[src/rtl/amp_mod_pkg.sv]
`default_nettype none
// ============================================================================
// Module   : amp_mod_pkg
// Purpose  : Shared state encoding and counter-width helper for the
//            multi-channel amplitude modulator.
// Revision : 1.0  initial release
// ============================================================================
package amp_mod_pkg;

  // State encoding, shared with anything that decodes the modulator state.
  localparam logic [1:0] ST_IDLE    = 2'd0;
  localparam logic [1:0] ST_MUL_ENV = 2'd1;
  localparam logic [1:0] ST_MUL_AMP = 2'd2;
  localparam logic [1:0] ST_DONE    = 2'd3;

  typedef enum logic [1:0] {
    S_IDLE    = ST_IDLE,
    S_MUL_ENV = ST_MUL_ENV,
    S_MUL_AMP = ST_MUL_AMP,
    S_DONE    = ST_DONE
  } amp_state_t;

  // Width of a counter able to index n channels. Never returns less than 1 so
  // a single-channel build still has a legal (constant-zero) counter.
  function automatic int clog2(input int n);
    int r;
    r = 0;
    for (int i = 0; i < 31; i++) begin
      if ((1 << i) < n) r = i + 1;
    end
    return (r < 1) ? 1 : r;
  endfunction

endpackage
`default_nettype wire

[src/rtl/amp_mul_trunc.sv]
`default_nettype none
// ============================================================================
// Module   : amp_mul_trunc
// Purpose  : WIDTH x WIDTH unsigned multiplier returning only the upper half
//            of the product (truncating fixed-point scale by x/2^WIDTH).
// Revision : 1.0  initial release
// ============================================================================
module amp_mul_trunc #(
  parameter int WIDTH = 8
) (
  input  logic [WIDTH-1:0] i_a,
  input  logic [WIDTH-1:0] i_b,
  output logic [WIDTH-1:0] o_hi
);

  logic [2*WIDTH-1:0] w_prod;

  assign w_prod = i_a * i_b;
  assign o_hi   = w_prod[2*WIDTH-1:WIDTH];

endmodule
`default_nettype wire

[src/rtl/amplitude_modulator_mc.sv]
`default_nettype none
// ============================================================================
// Module   : amplitude_modulator_mc
// Purpose  : Scales NUM_CH voice samples by their envelope and then by a
//            shared master gain using one time-multiplexed multiplier.
//            Results are double-buffered and published once per frame.
// Options  : AMP_MOD_RAMP_EN - when defined, master gain slews toward
//            master_amplitude by at most RAMP_STEP per frame; otherwise the
//            gain is loaded from master_amplitude when a frame is accepted.
// Revision : 1.0  initial release
// ============================================================================
module amplitude_modulator_mc
  import amp_mod_pkg::*;
#(
  parameter int WIDTH     = 8,
  parameter int NUM_CH    = 4,
  parameter int RAMP_STEP = 1
) (
  input  logic                    clk,
  input  logic                    rst,
  input  logic                    in_valid,
  output logic                    in_ready,
  input  logic [NUM_CH*WIDTH-1:0] waveform_in,
  input  logic [NUM_CH*WIDTH-1:0] envelope_value,
  input  logic [WIDTH-1:0]        master_amplitude,
  output logic [NUM_CH*WIDTH-1:0] amplitude_out,
  output logic                    out_valid,
  output logic                    overrun,
  output logic [WIDTH-1:0]        gain_now
);

  localparam int          CW      = clog2(NUM_CH);
  localparam logic [CW-1:0] LAST_CH = CW'(NUM_CH - 1);

  amp_state_t              r_state;
  amp_state_t              w_state_next;
  logic                    w_accept;
  logic                    w_last_ch;

  logic [CW-1:0]           r_ch;
  logic [NUM_CH*WIDTH-1:0] r_wave;
  logic [NUM_CH*WIDTH-1:0] r_env;
  logic [WIDTH-1:0]        r_tmp;
  logic [NUM_CH*WIDTH-1:0] r_work;
  logic [NUM_CH*WIDTH-1:0] w_work_next;
  logic [NUM_CH*WIDTH-1:0] r_amp;
  logic [WIDTH-1:0]        r_gain;
  logic                    r_out_valid;

  logic [WIDTH-1:0]        w_wave_c;
  logic [WIDTH-1:0]        w_env_c;
  logic [WIDTH-1:0]        w_mul_a;
  logic [WIDTH-1:0]        w_mul_b;
  logic [WIDTH-1:0]        w_mul_p;

  assign in_ready      = (r_state == S_IDLE);
  assign overrun       = in_valid & ~in_ready;
  assign amplitude_out = r_amp;
  assign out_valid     = r_out_valid;
  assign gain_now      = r_gain;

  assign w_last_ch = (r_ch == LAST_CH);
  assign w_wave_c  = r_wave[r_ch*WIDTH +: WIDTH];
  assign w_env_c   = r_env[r_ch*WIDTH +: WIDTH];

  // Envelope stage multiplies sample by envelope; gain stage multiplies the
  // held intermediate by the frame gain.
  assign w_mul_a = (r_state == S_MUL_AMP) ? r_tmp  : w_wave_c;
  assign w_mul_b = (r_state == S_MUL_AMP) ? r_gain : w_env_c;

  amp_mul_trunc #(
    .WIDTH (WIDTH)
  ) u_mul (
    .i_a  (w_mul_a),
    .i_b  (w_mul_b),
    .o_hi (w_mul_p)
  );

  // State register.
  always_ff @(posedge clk) begin
    if (rst) r_state <= S_IDLE;
    else     r_state <= w_state_next;
  end

  // Next-state decode: one envelope and one gain cycle per channel.
  always_comb begin
    w_state_next = r_state;
    w_accept     = 1'b0;
    case (r_state)
      S_IDLE: begin
        if (in_valid) begin
          w_state_next = S_MUL_ENV;
          w_accept     = 1'b1;
        end
      end
      S_MUL_ENV: w_state_next = S_MUL_AMP;
      S_MUL_AMP: w_state_next = w_last_ch ? S_DONE : S_MUL_ENV;
      S_DONE:    w_state_next = S_IDLE;
      default:   w_state_next = S_IDLE;
    endcase
  end

  // Work buffer with the current channel's gain-stage result merged in, so the
  // final channel lands in the published buffer on the same edge.
  always_comb begin
    w_work_next = r_work;
    w_work_next[r_ch*WIDTH +: WIDTH] = w_mul_p;
  end

`ifdef AMP_MOD_RAMP_EN
  localparam logic [WIDTH:0] STEP = (WIDTH+1)'(RAMP_STEP);
  logic [WIDTH:0]   w_diff;
  logic [WIDTH-1:0] w_gain_ramp;

  // Slew gain toward the target; the step is clipped to the target so it can
  // neither overshoot nor wrap.
  always_comb begin
    w_diff      = '0;
    w_gain_ramp = r_gain;
    if (master_amplitude > r_gain) begin
      w_diff = {1'b0, master_amplitude} - {1'b0, r_gain};
      w_gain_ramp = (w_diff <= STEP) ? master_amplitude
                                     : r_gain + STEP[WIDTH-1:0];
    end else if (master_amplitude < r_gain) begin
      w_diff = {1'b0, r_gain} - {1'b0, master_amplitude};
      w_gain_ramp = (w_diff <= STEP) ? master_amplitude
                                     : r_gain - STEP[WIDTH-1:0];
    end
  end
`endif

  // Datapath: operand capture, per-channel arithmetic, publish and gain update.
  always_ff @(posedge clk) begin
    if (rst) begin
      r_ch        <= '0;
      r_wave      <= '0;
      r_env       <= '0;
      r_tmp       <= '0;
      r_work      <= '0;
      r_amp       <= '0;
      r_gain      <= '0;
      r_out_valid <= 1'b0;
    end else begin
      r_out_valid <= 1'b0;
      if (w_accept) begin
        r_wave <= waveform_in;
        r_env  <= envelope_value;
        r_ch   <= '0;
`ifndef AMP_MOD_RAMP_EN
        r_gain <= master_amplitude;
`endif
      end
      case (r_state)
        S_MUL_ENV: r_tmp <= w_mul_p;
        S_MUL_AMP: begin
          r_work <= w_work_next;
          if (w_last_ch) begin
            r_ch        <= '0;
            r_amp       <= w_work_next;
            r_out_valid <= 1'b1;
          end else begin
            r_ch <= r_ch + 1'b1;
          end
        end
        S_DONE: begin
`ifdef AMP_MOD_RAMP_EN
          r_gain <= w_gain_ramp;
`endif
        end
        default: ;
      endcase
    end
  end

endmodule
`default_nettype wire

[config.mk]
export PLATFORM = ihp-sg13g2
export DESIGN_NAME = amplitude_modulator_mc
export DESIGN_NICKNAME = d
export VERILOG_FILES = /design/src/rtl/amp_mod_pkg.sv /design/src/rtl/amp_mul_trunc.sv /design/src/rtl/amplitude_modulator_mc.sv
export SDC_FILE = /design/constraint.sdc
export NUM_CORES = 1
export LEC_CHECK = 0
export ABC_CLOCK_PERIOD_IN_PS = 2850
export BUFFER_PORTS_ARGS = -buffer_cell sg13g2_buf_2
export CAP_MARGIN = 20
export CELL_PAD_IN_SITES_DETAIL_PLACEMENT = 1
export CELL_PAD_IN_SITES_GLOBAL_PLACEMENT = 1
export CORE_AREA = 20 20 258 190
export DETAILED_ROUTE_END_ITERATION = 12
export DIE_AREA = 0 0 278 210
export GPL_TIMING_DRIVEN = 0
export HOLD_SLACK_MARGIN = 0.06
export PLACE_DENSITY_LB_ADDON = 0.1
export SLEW_MARGIN = 0
export SYNTH_ARGS = -nofsm -noshare
export SYNTH_HDL_FRONTEND = slang
export SYNTH_HIERARCHICAL = 1
export SYNTH_SLANG_ARGS = --single-unit
export TNS_END_PERCENT = 1
[constraint.sdc]
create_clock -name clk -period 2.85 [get_ports clk]
set_clock_uncertainty 0.05 [all_clocks]
set_input_delay 0.1425 -clock clk [delete_from_list [all_inputs] [get_ports clk]]
set_output_delay 0.1425 -clock clk [all_outputs]
set_load 0.1 [all_outputs]
==> out/qor.yml, run 1 <==
grt:
  grt_usage_pct: 10.15
  grt_start_max_net_pins: 17
  antenna_found_initial: 0
  grt_pass1_wl_um: 69440
  grt_pass1_vias: 9771
  grt_overflow: 0
pwr:
  vdd_drop_max_v: 0.007400
  p_leak_nw: 1017
  powerDensity_mw_per_mm2: 251.9
  finalPower_mw: 5.948
final_layout:
  nets: 1648
  drive_gt1_share_pct: 20.20
  area_growth_pct: 39.69
  n_antenna_cell: 0
  final_util_pct: 59.76
yosys:
  yosysTopAreaCellShare_pct: 40.86
  synth_cell_types: 35
  synth_top_cell_by_area: "dfrbpq_1"
  ys_ff_latch: 141
  synthCells: 1036
  synth_top_flop_cell: "dfrbpq_1"
  syn_area_per_cell_um2: 16.32
  synthTopCellsByArea: "dfrbpq_1 41%, mux2_1 8.1%, a21oi_1 6.0%"
  syn_area_mm2: 0.01690
  ys_warn_count: 4
  yosysSeqAreaShare_pct: 40.86
place:
  gp_congestion: 0.5217
  io_buffers: 116
  detailed_place_hpwl_um: 32890
drt:
  drc: 0
  first_iter_violations: 399
  vias: 8934
  drt_first_pass_iters: 4
  avgRoutedWirePerCell_um: 28.85
  finalWirelength_um: 45700
  drtAntennaViolNets: 0
  viasPerCell: 5.640
clock_tree:
  cts_tree: "done"
  cts.clk_slew.worst_paths_ps: 30
  clk-insertion-delay-late_ps: 370
  cts_buffers: 49
  cts-root-buf: "buf_8"
  h-tree-depth: 5
  clkSinkCount: 141
  max-clock-path-buffers: 3
timing:
  fin_setup_tns_ps: -30520
  hold_viol: 0
  rsz0062_at_grt: "yes"
  min_period_ps: 3713
  max_freq_mhz: 269.3
  setup_violations: 40
  drv_fanout: 1
  slew_violations: 0
  slew_headroom_pct: 77.03
  tightestPinTransition_ps: 576.1
  fin_crit_sh_pct: 130.3
  whs_ps: 64.59
  layout_setup_ws_ps: -863.5
hold_path:
  whs_path_depth: 4
  hold_path_class: "input pin to flop"
worst_setup_path:
  arrival_ps: 3900
  crit_path_max_incr_delay_ps: 260
  r2r-end: "r_work[19]"
  path_common_cell: "buf_1"
  reg2reg_setup_slack_ps: -860
  endpoint_kind: "flop"
  cp.required_ps: 3040
  crit_path_end: "r_work[19]"
  slowest_stage: "mux4_1"
  critPathLaunchType: "flop"
  crit_type: "flop to flop"
  path_max_fanout: 8
  r2r-start: "r_ch[0]"
  cp-startpoint: "r_ch[0]"
  r2r_cells: 29
status:
  violations: "fanout limit, setup timing"
  status: "complete, but fails checks"
floorplanning:
  die_height_um: 210
  start_util_pct: 42.78
  die_area_mm2: 0.05838
  ios: 118
  fp.dieW_um: 278
  rows: 44
  tapCellCount: 0
  core_mm2: 0.03952
flow_run:
  max_cap_viol_count: 0
## metrics by stage
stage	worst slack, ps	cells	area, µm²
final	-863.5	1584	23610
after global routing	-1158	1584	23610
after CTS	-823.3	1568	23330
after detailed placement	-1955	1368	19640
after global placement	-938.5	1292	19080
after floorplan	-103.8	1176	18030
## power breakdown
group          internal [mW]  switching, mW
sequential              2.76         0.0271
combinational          0.338          0.373
clock                   1.68          0.771
total                   4.78           1.17
## worst max-delay path: cells and delay by family, from the launching register on
family	cells	cell delay (ps)
buffers and inverters	12	960
multiplexers	4	720
AND/OR/NAND/NOR	5	620
XOR/XNOR	3	500
AO/OA/AOI/OAI	5	500
flip-flops	1	220
## how the worst min path moves through the flow
| stage | end | startpoint |
|---|---|---|
| after CTS | gain_now[7] | in_valid |
| after floorplan | gain_now[7] | master_amplitude[7] |
| after global routing | gain_now[7] | in_valid |
| final | gain_now[7] | in_valid |
| after detailed placement | r_tmp[1] | r_tmp[1] |
| after global placement | r_tmp[3] | r_tmp[3] |
## layout by cell type (no fill, tap or decap), types with 2 or more instances in the layout
cell type and n:
buf_2 171, buf_1 146, tiehi 141, dfrbpq_1 137, o21ai_1 111, a21oi_1 104, nand2_1 81, nand3_1 76
dlygate4sd3_1 73, mux2_1 70, nor2b_1 66, buf_8 54, xnor2_1 52, buf_16 32, nor2_1 31, inv_1 25
xor2_1 24, and2_1 21, mux4_1 16, buf_4 14, a22oi_1 13, nand2_2 13, nand4_1 13, nor3_1 12
or2_1 11, nor2b_2 10, a21o_1 10, nand2b_1 9, a21oi_2 8, a221oi_1 6, mux2_2 5, nand3b_1 5
nor2_2 5, dfrbpq_2 4, and3_1 4, nor4_1 3, or3_1 3, nor3_2 2
## cells in the mapped netlist, drive strengths merged, types with 3 or more instances
library cell,instances
and3,4
inv,13
nor3,14
a221oi,6
a22oi,13
nor2b,76
nand3,76
nor2,36
or2,11
or3,3
a21oi,112
and2,21
xnor2,52
xor2,24
dfrbpq,141
buf,95
nand2,94
mux2,75
nand3b,5
nand2b,10
o21ai,111
nand4,13
mux4,16
a21o,10
nor4,3
## repair_timing
action                     in CTS  in global routing
setup buffers                  67                 16
resized for setup              80                 30
setup endpoints to repair      40                 40
hold buffers                   73                  0
gates cloned                    0                  0
pin swaps                      30                 24
hold endpoints to repair       72                  0
## cell type report
type	count	area, µm²
Buffer	93	1361
Clock buffer	49	1504
Clock inverter	13	70.76
Fill cell	2600	15900
Inverter	13	76.20
Multi-Input combinational cell	786	8798
Sequential cell	141	6915
Tie cell	141	1023
Timing Repair Buffer	348	3866
## registers in the layout, summed over array words and instances (netlist names)
name and flops:
r_env 32, amplitude_out 32, r_tmp 8, r_work 24, out_valid 1, r_wave 32, r_state 2, gain_now 8
r_ch 2
## kinds of logic (layout without fill, tap and decap cells)
family / Yosys count / in the layout / synth area share [%]
buffers and inverters: 108 / 516 / 8.007
and+or+nand+nor: 367 / 367 / 18.80
DFF: 141 / 141 / 40.86
other: 1 / 141 / 0.04293
muxes: 91 / 91 / 11.66
AOI/OAI and AO/OA: 252 / 252 / 14.10
xor gates and xnor gates: 76 / 76 / 6.526
## layer usage
layer   vias to the layer above  track usage (%)  wire (µm)
Metal5                        -                0         34
Metal4                        5                0        454
Metal3                      100            16.63      20360
Metal2                     4151            24.77      24860
Metal1                     4678                -          -
No activity file was read; power rests on OpenSTA's default activity.
==> inputs of run 2 (changes only) <==
--- a/config.mk
+++ b/config.mk
@@ -15,7 +15,7 @@
 export DIE_AREA = 0 0 278 210
 export GPL_TIMING_DRIVEN = 0
 export HOLD_SLACK_MARGIN = 0.06
-export PLACE_DENSITY_LB_ADDON = 0.1
+export PLACE_DENSITY = 0.86
 export SLEW_MARGIN = 0
 export SYNTH_ARGS = -nofsm -noshare
 export SYNTH_HDL_FRONTEND = slang
==> out/qor.yml, run 2 (same netlist as run 1, synthesis figures left out) <==
status:
  status: "complete, but fails checks"
  violations: "fanout limit, setup timing"
drt:
  highest_layer: "Metal5"
  vias: 11080
  drc: 0
  first_iter_violations: 998
  dr_wl_metal3_um: 25400
  avgRoutedWirePerCell_um: 42.13
  finalWirelength_um: 66610
  drtAntennaViolNets: 0
  wl_metal4_um: 7282
  wl_metal2_um: 33720
  drt_first_pass_iters: 5
  viasPerCell: 7.008
final_layout:
  layout_commonest_cell: "buf_2"
  drive_gt1_share_pct: 18.60
  stdcell_area_mm2: 0.02352
  area_growth_pct: 39.12
  n_antenna_cell: 0
  final_util_pct: 59.51
  nets: 1645
  nFillCells: 2599
  final_cell_mix: "163 x buf_2, 151 x buf_1, 141 x tiehi, 137 x dfrbpq_1, 111 x o21ai_1"
timing:
  rsz0062_at_grt: "yes"
  min_period_ps: 4037
  max_freq_mhz: 247.7
  hold_viol: 0
  tightestPinTransition_ps: 617.2
  setup_violations: 40
  slew_violations: 0
  slew_headroom_pct: 75.38
  fin_crit_sh_pct: 141.6
  drv_fanout: 1
  fin_setup_tns_ps: -40040
  layout_setup_ws_ps: -1187
floorplanning:
  rows: 44
  die_area_mm2: 0.05838
  tapCellCount: 0
  ios: 118
  start_util_pct: 42.78
  fp.dieW_um: 278
  die_height_um: 210
  core_mm2: 0.03952
clock_tree:
  cts_tree: "done"
  clkSinkCount: 141
  cts.clk_slew.worst_paths_ps: 30
  cts-root-buf: "buf_8"
  cts_buffers: 49
  max-clock-path-buffers: 3
  h-tree-depth: 5
  clk-insertion-delay-late_ps: 380
worst_setup_path:
  crit_type: "flop to flop"
  arrival_ps: 4240
  endpoint_kind: "flop"
  critPathLaunchType: "flop"
  cp.required_ps: 3050
  path_max_fanout: 8
hold_path:
  hold_path_class: "flop to flop"
flow_run:
  max_cap_viol_count: 0
grt:
  antenna_found_initial: 0
  grt_overflow: 0
  grt_usage_pct: 13.28
  grt_start_max_net_pins: 17
  grt_pass1_vias: 10510
  grt_pass1_wl_um: 87520
place:
  postPlaceCellArea_mm2: 0.01964
  detailed_place_hpwl_um: 34510
  io_buffers: 116
  gp_congestion: 0.5320
pwr:
  p_leak_nw: 1007
  powerDensity_mw_per_mm2: 260.1
  vdd_drop_max_v: 0.003956
[run 2: path summary, 6_finish.rpt]
kind	cells after the start	slack (ps)	from	endpoint
min	2	270	r_wave[16]	r_wave[16]
max reg2reg	24	-1190	r_ch[0]	r_work[23]
max	24	-1190	r_ch[0]	r_work[23]
min reg2reg	2	270	r_wave[16]	r_wave[16]
[run 2: per-stage QoR]
| stage | hold slack, ps | power [mW] | setup slack, ps | cells |
|---|---|---|---|---|
| after floorplan | 199.5 | 3.186 | -103.8 | 1176 |
| after global routing | 272.5 | 6.233 | -1341 | 1581 |
| final | 270.1 | 6.118 | -1187 | 1581 |
| after CTS | 60.37 | 5.906 | -904.3 | 1544 |
| after global placement | 239.1 | 3.323 | -884.0 | 1292 |
| after detailed placement | 243.2 | 3.382 | -2003 | 1368 |
[run 2: power breakdown]
part,internal (mW),switching (mW)
Sequential,2.76,0.0361
Clock,1.68,0.856
Combinational,0.335,0.449
Total,4.78,1.34
[run 2: timing repair]
action	4_1_cts	5_1_grt
setup buffers	43	38
gates resized for setup	57	36
hold buffers	74	1
endpoints found under the hold margin	74	1
pin swaps	28	38
setup endpoints to repair	40	40
[run 2: layer usage]
metal	GRT usage [%]	vias up
Metal5	0	-
Metal2	34.85	5521
Metal3	18.73	866
Metal4	1.394	27
Metal1	-	4665
[run 2: area by class of cell]
| type | instances | area, µm² | area share (%) |
|---|---|---|---|
| Buffer | 90 | 1310 | 5.570 |
| Clock buffer | 49 | 1504 | 6.396 |
| Clock inverter | 13 | 70.76 | 0.3009 |
| Inverter | 13 | 76.20 | 0.3240 |
| Multi-Input combinational cell | 786 | 8731 | 37.12 |
| Sequential cell | 141 | 6915 | 29.40 |
| Tie cell | 141 | 1023 | 4.351 |
| Timing Repair Buffer | 348 | 3888 | 16.53 |
[run 2: worst max-delay path, cell delays in order, from the launching register on]
cell	delay (ps)
dfrbpq_2	210
buf_16	90
buf_8	90
buf_2	100
mux4_1	210
mux2_1	160
buf_2	130
buf_2	180
nand2_2	140
nor2_1	140
or2_1	160
xnor2_1	180
xnor2_1	250
xnor2_1	150
xnor2_1	160
xor2_1	230
nand2_1	110
o21ai_1	200
or2_1	140
o21ai_1	80
buf_4	100
o21ai_1	120
a21o_1	160
nor2b_2	220
mux2_1	150
==> inputs of run 3 (changes only) <==
--- a/config.mk
+++ b/config.mk
@@ -5,17 +5,17 @@
 export SDC_FILE = /design/constraint.sdc
 export NUM_CORES = 1
 export LEC_CHECK = 0
-export ABC_CLOCK_PERIOD_IN_PS = 2850
+export ABC_CLOCK_PERIOD_IN_PS = 4600
 export BUFFER_PORTS_ARGS = -buffer_cell sg13g2_buf_2
 export CAP_MARGIN = 20
 export CELL_PAD_IN_SITES_DETAIL_PLACEMENT = 1
 export CELL_PAD_IN_SITES_GLOBAL_PLACEMENT = 1
-export CORE_AREA = 20 20 258 190
+export CORE_AREA = 20 20 246 182
 export DETAILED_ROUTE_END_ITERATION = 12
-export DIE_AREA = 0 0 278 210
+export DIE_AREA = 0 0 266 202
 export GPL_TIMING_DRIVEN = 0
 export HOLD_SLACK_MARGIN = 0.06
-export PLACE_DENSITY = 0.86
+export PLACE_DENSITY = 0.9
 export SLEW_MARGIN = 0
 export SYNTH_ARGS = -nofsm -noshare
 export SYNTH_HDL_FRONTEND = slang
==> constraint.sdc (replaced) <==
create_clock -name clk -period 4.6 [get_ports clk]
set_clock_uncertainty 0.05 [all_clocks]
set_input_delay 0.23 -clock clk [delete_from_list [all_inputs] [get_ports clk]]
set_output_delay 0.23 -clock clk [all_outputs]
set_load 0.1 [all_outputs]
==> out/qor.yml, run 3 (same netlist as run 1, synthesis figures left out) <==
status:
  status: "complete, but fails checks"
  violations: "fanout limit, setup timing"
final_layout:
  final_cell_mix: "156 x buf_2, 141 x dfrbpq_1, 141 x tiehi, 115 x buf_1"
  drive_gt1_share_pct: 16.23
  stdcell_area_mm2: 0.02243
  area_growth_pct: 32.70
  final_util_pct: 62.63
  layout_commonest_cell: "buf_2"
  nets: 1580
  n_antenna_cell: 0
timing:
  max_freq_mhz: 214.9
  layout_setup_ws_ps: -52.44
  slew_violations: 0
  fin_crit_sh_pct: 101.1
  min_period_ps: 4652
  setup_violations: 4
  slew_headroom_pct: 73.63
  drv_fanout: 1
  hold_viol: 0
  tightestPinTransition_ps: 661.2
grt:
  grt_pass1_vias: 10400
  grt_pass1_wl_um: 88620
  grt_usage_pct: 14.87
  grt_start_max_net_pins: 17
  grt_overflow: 0
  antenna_found_initial: 0
worst_setup_path:
  crit_type: "flop to flop"
  slowest_stage: "nor2b_2"
  arrival_ps: 4860
  reg2reg_setup_slack_ps: -50
  path_max_fanout: 8
  r2r-start: "r_state[0]"
  path_common_cell: "xnor2_1"
  endpoint_kind: "flop"
  cp-startpoint: "r_state[0]"
  critPathLaunchType: "flop"
  cp.required_ps: 4800
  crit_path_max_incr_delay_ps: 280
floorplanning:
  start_util_pct: 47.20
  ios: 118
  die_height_um: 202
  die_area_mm2: 0.05373
  core_mm2: 0.03582
  tapCellCount: 0
  rows: 42
  fp.dieW_um: 266
hold_path:
  min_from: "envelope_value[7]"
  hold_path_class: "input pin to flop"
clock_tree:
  cts-root-buf: "buf_8"
  clk-insertion-delay-late_ps: 380
  max-clock-path-buffers: 3
  cts_tree: "done"
  cts_buffers: 49
  cts.clk_slew.worst_paths_ps: 30
  clkSinkCount: 141
  h-tree-depth: 5
drt:
  viasPerCell: 7.272
  first_iter_violations: 1254
  drc: 0
  drtAntennaViolNets: 0
  finalWirelength_um: 67020
  drt_first_pass_iters: 5
  vias: 11020
  avgRoutedWirePerCell_um: 44.21
pwr:
  p_switching_mw: 0.8658
  p_sw_share_pct: 22.79
  powerDensity_mw_per_mm2: 169.3
  pwr-share-seq_pct: 45.6
  clockPowerShare_pct: 42.5
  p_leak_nw: 828.9
  intPower_mw: 2.932
  vdd_drop_max_v: 0.003838
  power_frac_comb_pct: 11.9
place:
  gp_congestion: 0.5404
  io_buffers: 116
  postPlaceCellArea_mm2: 0.01952
  pre_cts_ws_ps: -398.6
  detailed_place_hpwl_um: 34680
flow_run:
  max_cap_viol_count: 0
[run 3: changes by cell type in the layout (fill, tap and decap cells not counted), sizes merged]
cell and change:
buf -61, dlygate4sd3 -4
[run 3: routing by layer]
| metal | vias to the layer above | GRT usage (%) | routed length (µm) |
|---|---|---|---|
| Metal5 | - | 0 | 229 |
| Metal4 | 35 | 2.738 | 9822 |
| Metal3 | 1006 | 20.58 | 25250 |
| Metal2 | 5445 | 38.10 | 31710 |
| Metal1 | 4538 | - | - |
[run 3: final cells by class]
class | instances | area, µm²
repair buffers | 278 | 2916
multi-input cells | 786 | 8658
tie cells | 141 | 1023
fillers | 2339 | 13380
clock buffers | 49 | 1504
inverters | 13 | 76.20
flip-flops and latches | 141 | 6907
plain buffers | 95 | 1277
clock inverters | 13 | 70.76
[run 3: worst paths after layout]
check                           end  cells after the start
hold / removal             r_env[7]                      3
hold reg to reg            r_tmp[7]                      2
setup reg to reg  amplitude_out[30]                     28
setup / recovery  amplitude_out[30]                     28
[run 3: worst max-delay path, delay by kind of cell (launching register included)]
| kind | cells | cell delay (ps) |
|---|---|---|
| xor gates and xnor gates | 6 | 1140 |
| muxes | 2 | 300 |
| AOI/OAI and AO/OA | 4 | 460 |
| and+or+nand+nor | 6 | 970 |
| DFF | 1 | 190 |
| buffers and inverters | 10 | 1420 |
[run 3: what timing repair did]
action                     4_1_cts  5_1_grt
hold buffers                    71        0
hold endpoints to repair        71        0
setup endpoints to repair       27       28
pin swaps                        1        8
resized for setup                6       10
setup buffers                    1       14
[run 3: power groups by stage]
stage / registers, mW / clock network, mW / logic, mW
2_1_floorplan: 1.75 / 0 / 0.222
3_3_place_gp: 1.74 / 0 / 0.315
3_5_place_dp: 1.74 / 0 / 0.350
4_1_cts: 1.73 / 1.53 / 0.400
5_1_grt: 1.73 / 1.64 / 0.471
6_report: 1.73 / 1.61 / 0.451
[run 3: per-stage QoR]
step / TNS (ps) / hold WS, ps / total power, mW / instances
after global placement: 0 / 238.3 / 2.053 / 1292
after global routing: -2636 / 62.59 / 3.850 / 1516
after CTS: 0 / 68.97 / 3.660 / 1502
final: -162.7 / 84.51 / 3.799 / 1516
after detailed placement: -4929 / 242.2 / 2.091 / 1368
after floorplan: 0 / 224.7 / 1.970 / 1176
